## src/rtl/pc_gen_unit.sv

```systemverilog
// Fetch-stage program-counter generator: sequential/branch/JAL/JALR/trap next-PC with a one-entry redirect buffer.
// Optional misaligned-target check enabled by defining PC_MISALIGN_CHK_EN (adds misalign_o).
module pc_gen_unit #(
  parameter int              XLEN        = 32,
  parameter logic [XLEN-1:0] RESET_VEC   = '0,
  parameter int              IMM_SHIFT   = 1,
  parameter int              INSTR_BYTES = 4
) (
  input  logic            clk,
  input  logic            rst_n,
  input  logic            stall_i,
  input  logic            op_valid_i,
  input  logic [6:0]      op_i,
  input  logic            br_taken_i,
  input  logic [XLEN-1:0] imm_i,
  input  logic [XLEN-1:0] rs1_i,
  input  logic            trap_i,
  input  logic [XLEN-1:0] trap_vec_i,
  input  logic            if_ready_i,
  output logic            if_req_o,
  output logic [XLEN-1:0] pc_o,
  output logic            ce_o,
  output logic            redirect_o,
  output logic            illegal_o
`ifdef PC_MISALIGN_CHK_EN
  ,
  output logic            misalign_o
`endif
);

  localparam logic [6:0] OP_IMM    = 7'b0010011;
  localparam logic [6:0] OP_REG    = 7'b0110011;
  localparam logic [6:0] OP_LUI    = 7'b0110111;
  localparam logic [6:0] OP_AUIPC  = 7'b0010111;
  localparam logic [6:0] OP_LOAD   = 7'b0000011;
  localparam logic [6:0] OP_STORE  = 7'b0100011;
  localparam logic [6:0] OP_SYSTEM = 7'b1110011;
  localparam logic [6:0] OP_BRANCH = 7'b1100011;
  localparam logic [6:0] OP_JAL    = 7'b1101111;
  localparam logic [6:0] OP_JALR   = 7'b1100111;

  localparam logic [XLEN-1:0] INC = XLEN'(INSTR_BYTES);

  typedef enum logic [1:0] {BOOT, RUN, HOLD} state_t;

  state_t          state, state_nxt;
  logic            adv, trap_take;
  logic            live_jump, unknown;
  logic [XLEN-1:0] seq_tgt, live_tgt;
  logic            pend_vld, pend_vld_nxt;
  logic [XLEN-1:0] pend_tgt, pend_tgt_nxt;
  logic [XLEN-1:0] pc_nxt;
  logic            redirect_nxt, illegal_nxt;
`ifdef PC_MISALIGN_CHK_EN
  logic            misalign_nxt;
`endif

  // JALR targets always drop bit 0 regardless of alignment checking.
  function automatic logic [XLEN-1:0] jalr_target(input logic [XLEN-1:0] base,
                                                  input logic [XLEN-1:0] ofs);
    logic [XLEN-1:0] sum;
    sum = base + ofs;
    return {sum[XLEN-1:1], 1'b0};
  endfunction

  assign if_req_o  = (state == RUN);
  assign adv       = if_req_o & if_ready_i & ~stall_i;
  assign trap_take = trap_i & ce_o;

  always_comb begin
    seq_tgt   = pc_o + INC;
    live_tgt  = seq_tgt;
    live_jump = 1'b0;
    unknown   = 1'b0;
    case (op_i)
      OP_BRANCH: begin
        if (br_taken_i) begin
          live_jump = 1'b1;
          live_tgt  = pc_o + (imm_i << IMM_SHIFT);
        end
      end
      OP_JAL: begin
        live_jump = 1'b1;
        live_tgt  = pc_o + (imm_i << IMM_SHIFT);
      end
      OP_JALR: begin
        live_jump = 1'b1;
        live_tgt  = jalr_target(rs1_i, imm_i);
      end
      OP_IMM, OP_REG, OP_LUI, OP_AUIPC, OP_LOAD, OP_STORE, OP_SYSTEM: ;
      default: unknown = 1'b1;
    endcase
    if (!op_valid_i) begin
      live_jump = 1'b0;
      live_tgt  = seq_tgt;
      unknown   = 1'b0;
    end
  end

  // Priority: trap, then a buffered redirect, then the live op, then sequential.
  always_comb begin
    pc_nxt       = pc_o;
    pend_vld_nxt = pend_vld;
    pend_tgt_nxt = pend_tgt;
    redirect_nxt = 1'b0;
    illegal_nxt  = 1'b0;
`ifdef PC_MISALIGN_CHK_EN
    misalign_nxt = 1'b0;
`endif
    if (trap_take) begin
      pc_nxt       = trap_vec_i;
      pend_vld_nxt = 1'b0;
      redirect_nxt = 1'b1;
    end else if (adv && pend_vld) begin
      pc_nxt       = pend_tgt;
      pend_vld_nxt = 1'b0;
      redirect_nxt = 1'b1;
    end else if (ce_o) begin
      illegal_nxt = unknown;
`ifdef PC_MISALIGN_CHK_EN
      if (live_jump && (live_tgt[1:0] != 2'b00)) begin
        misalign_nxt = 1'b1;
        pend_vld_nxt = 1'b0;
      end else
`endif
      if (adv) begin
        pc_nxt       = live_tgt;
        redirect_nxt = live_jump;
      end else if (live_jump) begin
        pend_vld_nxt = 1'b1;
        pend_tgt_nxt = live_tgt;
      end
    end
  end

  always_comb begin
    state_nxt = state;
    case (state)
      BOOT:    state_nxt = RUN;
      RUN:     if (stall_i) state_nxt = HOLD;
      HOLD:    if (!stall_i) state_nxt = RUN;
      default: state_nxt = BOOT;
    endcase
    if (trap_take) state_nxt = RUN;
  end

  always_ff @(posedge clk or negedge rst_n) begin
    if (!rst_n) begin
      state      <= BOOT;
      ce_o       <= 1'b0;
      pc_o       <= RESET_VEC;
      pend_vld   <= 1'b0;
      pend_tgt   <= '0;
      redirect_o <= 1'b0;
      illegal_o  <= 1'b0;
`ifdef PC_MISALIGN_CHK_EN
      misalign_o <= 1'b0;
`endif
    end else begin
      state      <= state_nxt;
      ce_o       <= 1'b1;
      pc_o       <= pc_nxt;
      pend_vld   <= pend_vld_nxt;
      pend_tgt   <= pend_tgt_nxt;
      redirect_o <= redirect_nxt;
      illegal_o  <= illegal_nxt;
`ifdef PC_MISALIGN_CHK_EN
      misalign_o <= misalign_nxt;
`endif
    end
  end

endmodule

```

## config.mk

```make
export PLATFORM = asap7
export DESIGN_NAME = pc_gen_unit
export DESIGN_NICKNAME = d
export VERILOG_FILES = /design/src/rtl/pc_gen_unit.sv
export SDC_FILE = /design/constraint.sdc
export NUM_CORES = 1
export LEC_CHECK = 0
export BUFFER_PORTS_ARGS = -buffer_cell BUFx2_ASAP7_75t_R
export CAP_MARGIN = 5
export CORE_UTILIZATION = 49
export CORNER = TC
export CTS_CLUSTER_SIZE = 14
export DETAILED_ROUTE_END_ITERATION = 10
export GPL_TIMING_DRIVEN = 0
export PLACE_DENSITY = 0.79
export SLEW_MARGIN = 20
export SYNTH_ARGS = -nofsm -noshare
export SYNTH_HDL_FRONTEND = slang
export SYNTH_SLANG_ARGS = --single-unit
```

## constraint.sdc

```tcl
# times in ps, capacitances in fF
create_clock -name clk -period 500 [get_ports clk]
set_input_delay 25 -clock clk [delete_from_list [all_inputs] [get_ports clk]]
set_output_delay 25 -clock clk [all_outputs]
set_load 2 [all_outputs]
```

==> flow_summary.ini, run 1 <==
[setup_path]
crit_fanout = 7
end_kind = flip-flop
cp.arrival_ps = 539
critPathLaunchType = flip-flop
required_ps = 544
path_class = flip-flop to flip-flop
crit_start = pc_o[4]
regToRegStartpoint = pc_o[4]

[place]
place.gp.congestion = 0.627
dpl-instance-area_um2 = 148
dpl.cell_count = 1389
dp.final_hpwl_um = 2990
dp_slack_ps = -28.7
port_buffers = 129

[cts]
clk_latency_ps = 64
cts_root_buffer = BUFx4
cts_max_level = 3
numCtsBuffers = 9
cts_tree = done
cts_sinks = 70
clkTransAtPathRegs_ps = 22
cts_buffer_depth = 2

[hold_path]
hold_class = input pin to flip-flop
min-delay-start = trap_vec_i[8]

[timing]
hold_viol = 1
slew_headroom_pct = 73.7
drv_slew = 0
worst_pin_slew_ps = 84.3
finalWorstSetupSlack_ps = 5.45
final.setup_skew_ps = 3.90
min_period_ps = 495
setup_viol = 0
fmax_ghz = 2.02
whs_ps = -0.0534
fin_crit_sh_pct = 98.9

[final_layout]
stdcell_count = 1435
final_common_cell = BUFx2
diodes = 0
utilization_pct = 57.5
finalNetCount = 1423
drive_above_1_share_pct = 52.9
layout_common_cells = 202 x BUFx2, 127 x AND2x2, 87 x AO21x1
areaGrowthSynthToFinish_pct = 15.6
fin_area_um2 = 152

[die]
fp.dieH_um = 18.4
io_pins = 146
die_w_um = 18.4
coreArea_um2 = 265
dieArea_um2 = 338
rows = 60
start_util_pct = 49.7

[drt]
wire_per_inst_um = 2.57
wl_m4_um = 577
wl_m2_um = 1170
m3WireLength_um = 1830
drtIter0Drc = 270
finalWirelength_um = 3690
ant_nets = 0
drc_errors = 0
dr.pass1.iters = 4
vias = 11600
viasPerCell = 8.12

[grt]
track_usage_pct = 12.7
grt_start_max_net_pins = 71
grt_pass1_wl_um = 5500
grt-ovfl-total = 0
grt_pass1_vias = 10600

[power]
p_per_area_mw_per_mm2 = 6450
p_leak_nw = 120
ir_drop_v = 0.00271

[synthesis]
ys_seq_area_share_pct = 20.1
ys_ff_latch = 70
synth_warnings = 1
ys_types = 39
syn_area_um2 = 132
netlist_instances = 1070
syn_avg_cell_area_um2 = 0.123

[status]
status = finished with violations
violations = hold timing

[job]
cap_violations = 0
[state kept, by name, indices dropped and copies added, names as in the netlist]
| register | flops |
|---|---|
| ce_o | 1 |
| illegal_o | 1 |
| pc_o | 32 |
| pend_tgt | 32 |
| pend_vld | 1 |
| redirect_o | 1 |
| state | 2 |
[synth_stat cells]
cell | number | share of area (%)
AO32x1 | 33 | 2.9
AND3x1 | 51 | 3.4
AND5x1 | 2 | 0.18
OR5x1 | 3 | 0.27
OA31x2 | 2 | 0.33
TIEHIx1 | 1 | 0.033
AOI211x1 | 2 | 0.27
AO21x1 | 87 | 5.8
MAJx2 | 60 | 6.0
AND2x2 | 127 | 8.4
INVx1 | 76 | 2.5
AOI21x1 | 23 | 2.0
AO31x2 | 2 | 0.35
OR3x1 | 43 | 2.9
AO221x1 | 25 | 2.8
BUFx2 | 53 | 2.9
NAND3x1 | 1 | 0.12
NOR2x1 | 20 | 1.3
AO222x2 | 3 | 0.40
OAI21x1 | 24 | 2.1
XNOR2x1 | 1 | 0.13
AO211x2 | 2 | 0.35
AOI22x1 | 6 | 0.66
FAx1 | 2 | 0.31
AOI221x1 | 2 | 0.31
OA211x2 | 36 | 3.2
OA21x2 | 63 | 4.9
NAND2x1 | 47 | 3.1
OA222x2 | 2 | 0.27
XOR2x2 | 73 | 8.9
AND4x1 | 3 | 0.23
BUFx3 | 1 | 0.066
OA22x2 | 10 | 1.1
AO22x1 | 7 | 0.70
OAI22x1 | 8 | 0.89
DFFASRHQNx1 | 70 | 20
OR4x1 | 14 | 1.1
OR2x2 | 30 | 2.0
XNOR2x2 | 55 | 6.7
[critical path: stages, from the launching register on]
cell and delay [ps]:
DFFASRHQNx1 68, OR5x1 50, BUFx3 26, OR5x1 52, OR3x1 40, OR2x2 32, OR3x1 37, OR3x1 44
OR3x1 33, AO21x1 21, AND2x2 19, OA211x2 35, OAI22x1 15
[metrics by stage]
| step | TNS, ps | total power, mW |
|---|---|---|
| 4_1_cts | 0 | 0.972 |
| 3_3_place_gp | -39.9 | 0.845 |
| 6_report | 0 | 0.983 |
| 5_1_grt | -0.847 | 1.01 |
| 2_1_floorplan | -2.31 | 0.736 |
| 3_5_place_dp | -78.7 | 0.850 |
[final cells by class]
type	instances	area (µm²)
fill	1455	113
multi-input combinational	869	97.9
sequential	70	26.5
timing repair buffer	160	12.3
buffer	54	3.95
tap	120	3.50
inverter	76	3.34
tie	71	3.11
clock buffer	15	1.69
[path summary, 6_finish.rpt]
| path | end | cells after the start | slack [ps] |
|---|---|---|---|
| setup / recovery | pc_o[23] | 12 | 5 |
| hold / removal | pc_o[8] | 4 | -0.05 |
| setup reg to reg | pc_o[23] | 12 | 5 |
| hold reg to reg | pend_tgt[0] | 1 | 57 |
| max in group asynchronous | pc_o[30] | 6 | 417 |
| min in group asynchronous | ce_o | 5 | 14 |
[metal layers]
metal / share of wire (%) / up-vias / global-route usage, %
M1: - / 4237 / -
M2: 32 / 6259 / 28.8
M3: 50 / 1018 / 26.8
M4: 16 / 124 / 3.73
M5: 3.0 / 8 / 2.35
M6: 0.14 / 0 / 0.127
M7: 0 / - / 0
[timing repair]
item,in CTS,in global routing
gates cloned,0,0
hold buffers,10,8
setup endpoints to repair,6,3
resized for setup,0,2
setup buffers,7,4
endpoints found under the hold margin,13,41
pin swaps,3,3
[report_power, final]
part	switching, mW	internal (mW)
logic	0.302	0.345
registers	0.0355	0.184
clock network	0.0566	0.0597
[logic make-up after synthesis]
group,share of synthesized area [%]
compound gates,29.3
xor+xnor,15.7
fa+ha+maj,6.28
buf+inv,5.52
flops,20.1
other cells,0.0332
simple gates,23.0
(Power assumes the default switching activity.)
==> inputs of run 2 (changes only) <==
PLACE_DENSITY = 0.74   (was 0.79)
==> run 2 against run 1 <==
Compared with the run above:
- the run still ends with hold timing unresolved
- largest power group unchanged
- clock power grew 15%
- first-iteration DRC count up 11%
- via count rose by 1.2%
- die area unchanged
- largest cell class unchanged
- clock skew rose by 0.62 ps
- highest routed layer is now M5
- power up 1.6%
- critical endpoint unchanged
- routed wire length rose by 2.2%
==> flow_summary.ini, run 2 (synthesis gave the netlist of run 1 again) <==
[status]
status = finished with violations
violations = hold timing

[setup_path]
end_kind = flip-flop
crit_end = pc_o[23]
crit_fanout = 7
required_ps = 546
crit_cells = 12
crit_chain = OR5x1, BUFx3, OR5x1, OR3x1, OR2x2, OR3x1, OR3x1, OR3x1, AO21x1, AND2x2, OA211x2, OAI22x1
cp.arrival_ps = 537
crit_path_frequent_cell = OR3x1
cpLargestDelayFamily = simple AND/OR/NAND/NOR gates
cp_slowest_cell = DFFASRHQNx1
r2r_slack_ps = 9
regToRegStartpoint = pc_o[3]
critPathLaunchType = flip-flop
crit_start = pc_o[3]
r2r-end = pc_o[23]
max_stage_delay_ps = 71
ff2ff_path_depth = 12
path_buf_inv = 1
path_class = flip-flop to flip-flop

[die]
io_pins = 146
rows = 60
start_util_pct = 49.7
coreArea_um2 = 265
dieArea_um2 = 338
fp.dieH_um = 18.4
die_w_um = 18.4

[grt]
grt-ovfl-total = 0
track_usage_pct = 13.1
grt_pass1_vias = 10500
grt_pass1_wl_um = 5630
grt_start_max_net_pins = 71

[drt]
drtIter0Drc = 300
ant_nets = 0
drc_errors = 0
wl_m2_um = 1250
viasPerCell = 8.23
wire_per_inst_um = 2.63
dr.pass1.iters = 4
wl_m4_um = 533
vias = 11800
finalWirelength_um = 3780
m3WireLength_um = 1880

[timing]
drv_slew = 0
slew_headroom_pct = 25.2
finalWorstSetupSlack_ps = 8.68
min_period_ps = 491
worst_pin_slew_ps = 239
hold_viol = 7
fmax_ghz = 2.04
fin_crit_sh_pct = 98.3
whs_ps = -2.18
setup_viol = 0
setup_tns_ps = 0
final.setup_skew_ps = 4.51

[cts]
cts_max_level = 3
clk_latency_ps = 65
cts_root_buffer = BUFx4
clkTransAtPathRegs_ps = 22
cts_buffer_depth = 2
numCtsBuffers = 9
cts_tree = done
cts_sinks = 70

[final_layout]
drive_above_1_share_pct = 52.9
fill_cells = 1500
areaGrowthSynthToFinish_pct = 15.4
finalNetCount = 1421
diodes = 0
final_common_cell = BUFx2
top_regs = pc_o: 32 flops, pend_tgt: 32 flops, state: 2 flops
layout_common_cells = 198 x BUFx2, 127 x AND2x2, 87 x AO21x1

[hold_path]
hold_class = input pin to asynchronous set/reset pin

[power]
p_per_area_mw_per_mm2 = 6560
p_leak_nw = 120
ir_drop_v = 0.00228

[place]
dp.final_hpwl_um = 3030
place.gp.congestion = 0.623
dp_slack_ps = -27.1
port_buffers = 129

[job]
cap_violations = 0
run 2: cell count changes in the layout (fill, tap and decap cells not counted), sizes merged:
cell / before / now
BUF: 229 / 226
INV: 76 / 77
run 2: area by class of cell:
| cell class | count | area [µm²] | share of cell area [%] |
|---|---|---|---|
| tie cells | 71 | 3.11 | 2.04 |
| multi-input cells | 869 | 98.0 | 64.4 |
| well taps | 120 | 3.50 | 2.30 |
| flip-flops and latches | 70 | 26.5 | 17.4 |
| clock inverters | 1 | 0.0875 | 0.0575 |
| repair buffers | 158 | 11.7 | 7.70 |
| clock buffers | 14 | 1.88 | 1.24 |
| plain buffers | 54 | 3.95 | 2.60 |
| inverters | 76 | 3.34 | 2.20 |
run 2: layer usage:
layer  share of wire [%]  GRT usage [%]  vias to the layer above
M1                     -              -                     4233
M2                    33           29.9                     6447
M3                    50           27.3                      989
M4                    14           3.62                      122
M5                   3.1           2.68                        0
M6                     0              0                        0
M7                     0              0                        -
run 2: how the worst min path moves through the flow:
stage	from	endpoint	slack (ps)	depth (start not counted)
after floorplan	rst_n	ce_o	4	0
after global placement	trap_vec_i[8]	pc_o[8]	52	3
after detailed placement	trap_vec_i[8]	pc_o[8]	52	3
after CTS	trap_vec_i[30]	pc_o[30]	0.2	4
after global routing	trap_vec_i[6]	pc_o[6]	1	3
final	rst_n	illegal_o	-2	1
run 2: report_power, final:
group | leakage (nW) | switching, mW | internal, mW
clock network | 2.58 | 0.0611 | 0.0715
registers | 12.4 | 0.0361 | 0.184
logic | 105 | 0.302 | 0.343
total | 120 | 0.399 | 0.599
run 2: timing repair:
| item | CTS | global route |
|---|---|---|
| endpoints found under the hold margin | 10 | 6 |
| setup buffers | 7 | 5 |
| hold buffers | 11 | 6 |
| resized for setup | 0 | 3 |
| setup endpoints to repair | 7 | 4 |
| pin swaps | 3 | 3 |
run 2: through the flow:
stage	std cells	hold WS, ps	total power, mW	util [%]	instance area (µm²)
after floorplan	1140	3.84	0.736	-	135
after global placement	1389	52.2	0.847	55.7	148
after detailed placement	1389	52.1	0.851	55.7	148
after CTS	1422	0.159	0.989	57.0	151
after global routing	1433	0.973	1.03	57.4	152
final	1433	-2.18	0.998	57.4	152
==> inputs of run 3 (changes only) <==
CORE_ASPECT_RATIO = 1.75   (was not set)
==> run 3 against run 2 <==
Compared with the run above:
- the flow now finishes without violations
- critical path type unchanged
- largest power group unchanged
- critical path depth unchanged
- power up 3.6%
- core utilization rose by 0.30 points
- first-iteration DRC count is 30% lower
- count of clock-buffer cells in the layout is 1 higher
- worst setup slack lost 4.2 ps
- final area up 1.3%
- flip-flop and latch count did not move
==> flow_summary.ini, run 3 (synthesis gave the netlist of run 1 again) <==
[status]
status = completed

[final_layout]
drive_above_1_share_pct = 52.6
utilization_pct = 57.7
finalNetCount = 1415
diodes = 0
areaGrowthSynthToFinish_pct = 16.9
layout_common_cells = 187 x BUFx2, 127 x AND2x2, 87 x AO21x1
fill_cells = 1563
final_common_cell = BUFx2
top_regs = pc_o: 32 flops, pend_tgt: 32 flops, state: 2 flops

[cts]
cts_sinks = 70
clkTransAtPathRegs_ps = 15
cts_buffer_depth = 2
clk_latency_ps = 55
cts_root_buffer = BUFx8
cts_max_level = 3
cts_tree = done
numCtsBuffers = 9

[job]
cap_violations = 0

[hold_path]
hold_class = input pin to flip-flop
min-delay-start = trap_vec_i[3]

[die]
rows = 80
fp.dieH_um = 23.7
die_w_um = 14.4
start_util_pct = 49.3
coreArea_um2 = 267
io_pins = 146
dieArea_um2 = 341

[place]
place.gp.congestion = 0.636
dp.final_hpwl_um = 3250
port_buffers = 129

[setup_path]
crit_path_frequent_cell = OR3x1
critPathLaunchType = flip-flop
cp_slowest_cell = DFFASRHQNx1
crit_start = pc_o[4]
required_ps = 532
crit_chain = OR5x1, BUFx3, OR5x1, OR3x1, OR2x2, OR3x1, OR3x1, OR3x1, AO21x1, AND2x2, OA211x2, OAI22x1
end_kind = flip-flop
crit_fanout = 6
path_buf_inv = 1
path_class = flip-flop to flip-flop
regToRegStartpoint = pc_o[4]
cpLargestDelayFamily = simple AND/OR/NAND/NOR gates
max_stage_delay_ps = 64
cp.arrival_ps = 528

[drt]
finalWirelength_um = 4020
wl_m4_um = 437
ant_nets = 0
wire_per_inst_um = 2.74
dr.pass1.iters = 4
drc_errors = 0
drtIter0Drc = 209
m3WireLength_um = 2240
vias = 11700
wl_m2_um = 1170
viasPerCell = 7.96

[grt]
grt_start_max_net_pins = 71
track_usage_pct = 13.9
grt_pass1_vias = 10700
grt-ovfl-total = 0
grt_pass1_wl_um = 5870

[power]
p_per_area_mw_per_mm2 = 6710
p_leak_nw = 122
ir_drop_v = 0.00191

[timing]
setup_viol = 0
hold_viol = 0
fmax_ghz = 2.02
min_period_ps = 496
slew_headroom_pct = 69.3
whs_ps = 0.403
setup_tns_ps = 0
final.setup_skew_ps = 4.25
worst_pin_slew_ps = 98.1
drv_slew = 0
rsz0062_at_grt = yes
fin_crit_sh_pct = 99.1
run 3: stage by stage:
step	instances	setup slack, ps	power, mW	area (µm²)
2_1_floorplan	1140	-2.31	0.736	135
3_3_place_gp	1429	-28.3	0.849	149
3_5_place_dp	1429	-29.1	0.853	149
4_1_cts	1454	0.340	1.02	152
5_1_grt	1468	-2.92	1.06	154
6_report	1468	4.49	1.03	154
run 3: power by group:
part | internal, mW | total [mW] | leakage [nW] | switching [mW]
combinational | 0.347 | 0.652 | 106 | 0.306
clock | 0.101 | 0.164 | 3.65 | 0.0636
sequential | 0.185 | 0.218 | 12.4 | 0.0334
total | 0.632 | 1.03 | 122 | 0.403
run 3: layout make-up:
type                    count  area [µm²]  share of cell area, %
plain buffers              54        3.95                   2.56
clock buffers              15        2.58                   1.68
clock inverters             1      0.0875                 0.0568
inverters                  76        3.34                   2.17
multi-input cells         869        97.9                   63.6
flip-flops and latches     70        26.5                   17.2
well taps                 160        4.67                   3.03
tie cells                  71        3.11                   2.02
repair buffers            152        11.9                   7.71
run 3: worst paths after layout:
path	cells after the start	slack, ps	end
worst max register to register	12	4	pc_o[23]
worst min-delay path	3	0.4	pc_o[3]
worst max-delay path	12	4	pc_o[23]
worst min register to register	1	57	pend_tgt[26]
min in group asynchronous	3	3	pc_o[31]
max in group asynchronous	4	437	pc_o[9]
run 3: per-layer routing:
metal | global-route usage (%) | up-vias | share of wire (%)
M5 | 4.42 | 0 | 4.5
M7 | 0 | - | 0
M3 | 33.2 | 876 | 56
M6 | 0 | 0 | 0
M1 | - | 4223 | -
M2 | 25.8 | 6468 | 29
M4 | 3.39 | 118 | 11
run 3: tightest hold or removal path, cell delays in order:
cell and delay [ps]:
BUFx2 17, OAI21x1 15, OAI22x1 10
run 3: repair_timing:
item,in CTS,in global routing
hold buffers,2,3
resized for setup,0,1
endpoints found under the hold margin,2,9
setup buffers,7,9
pin swaps,3,5
setup endpoints to repair,8,6
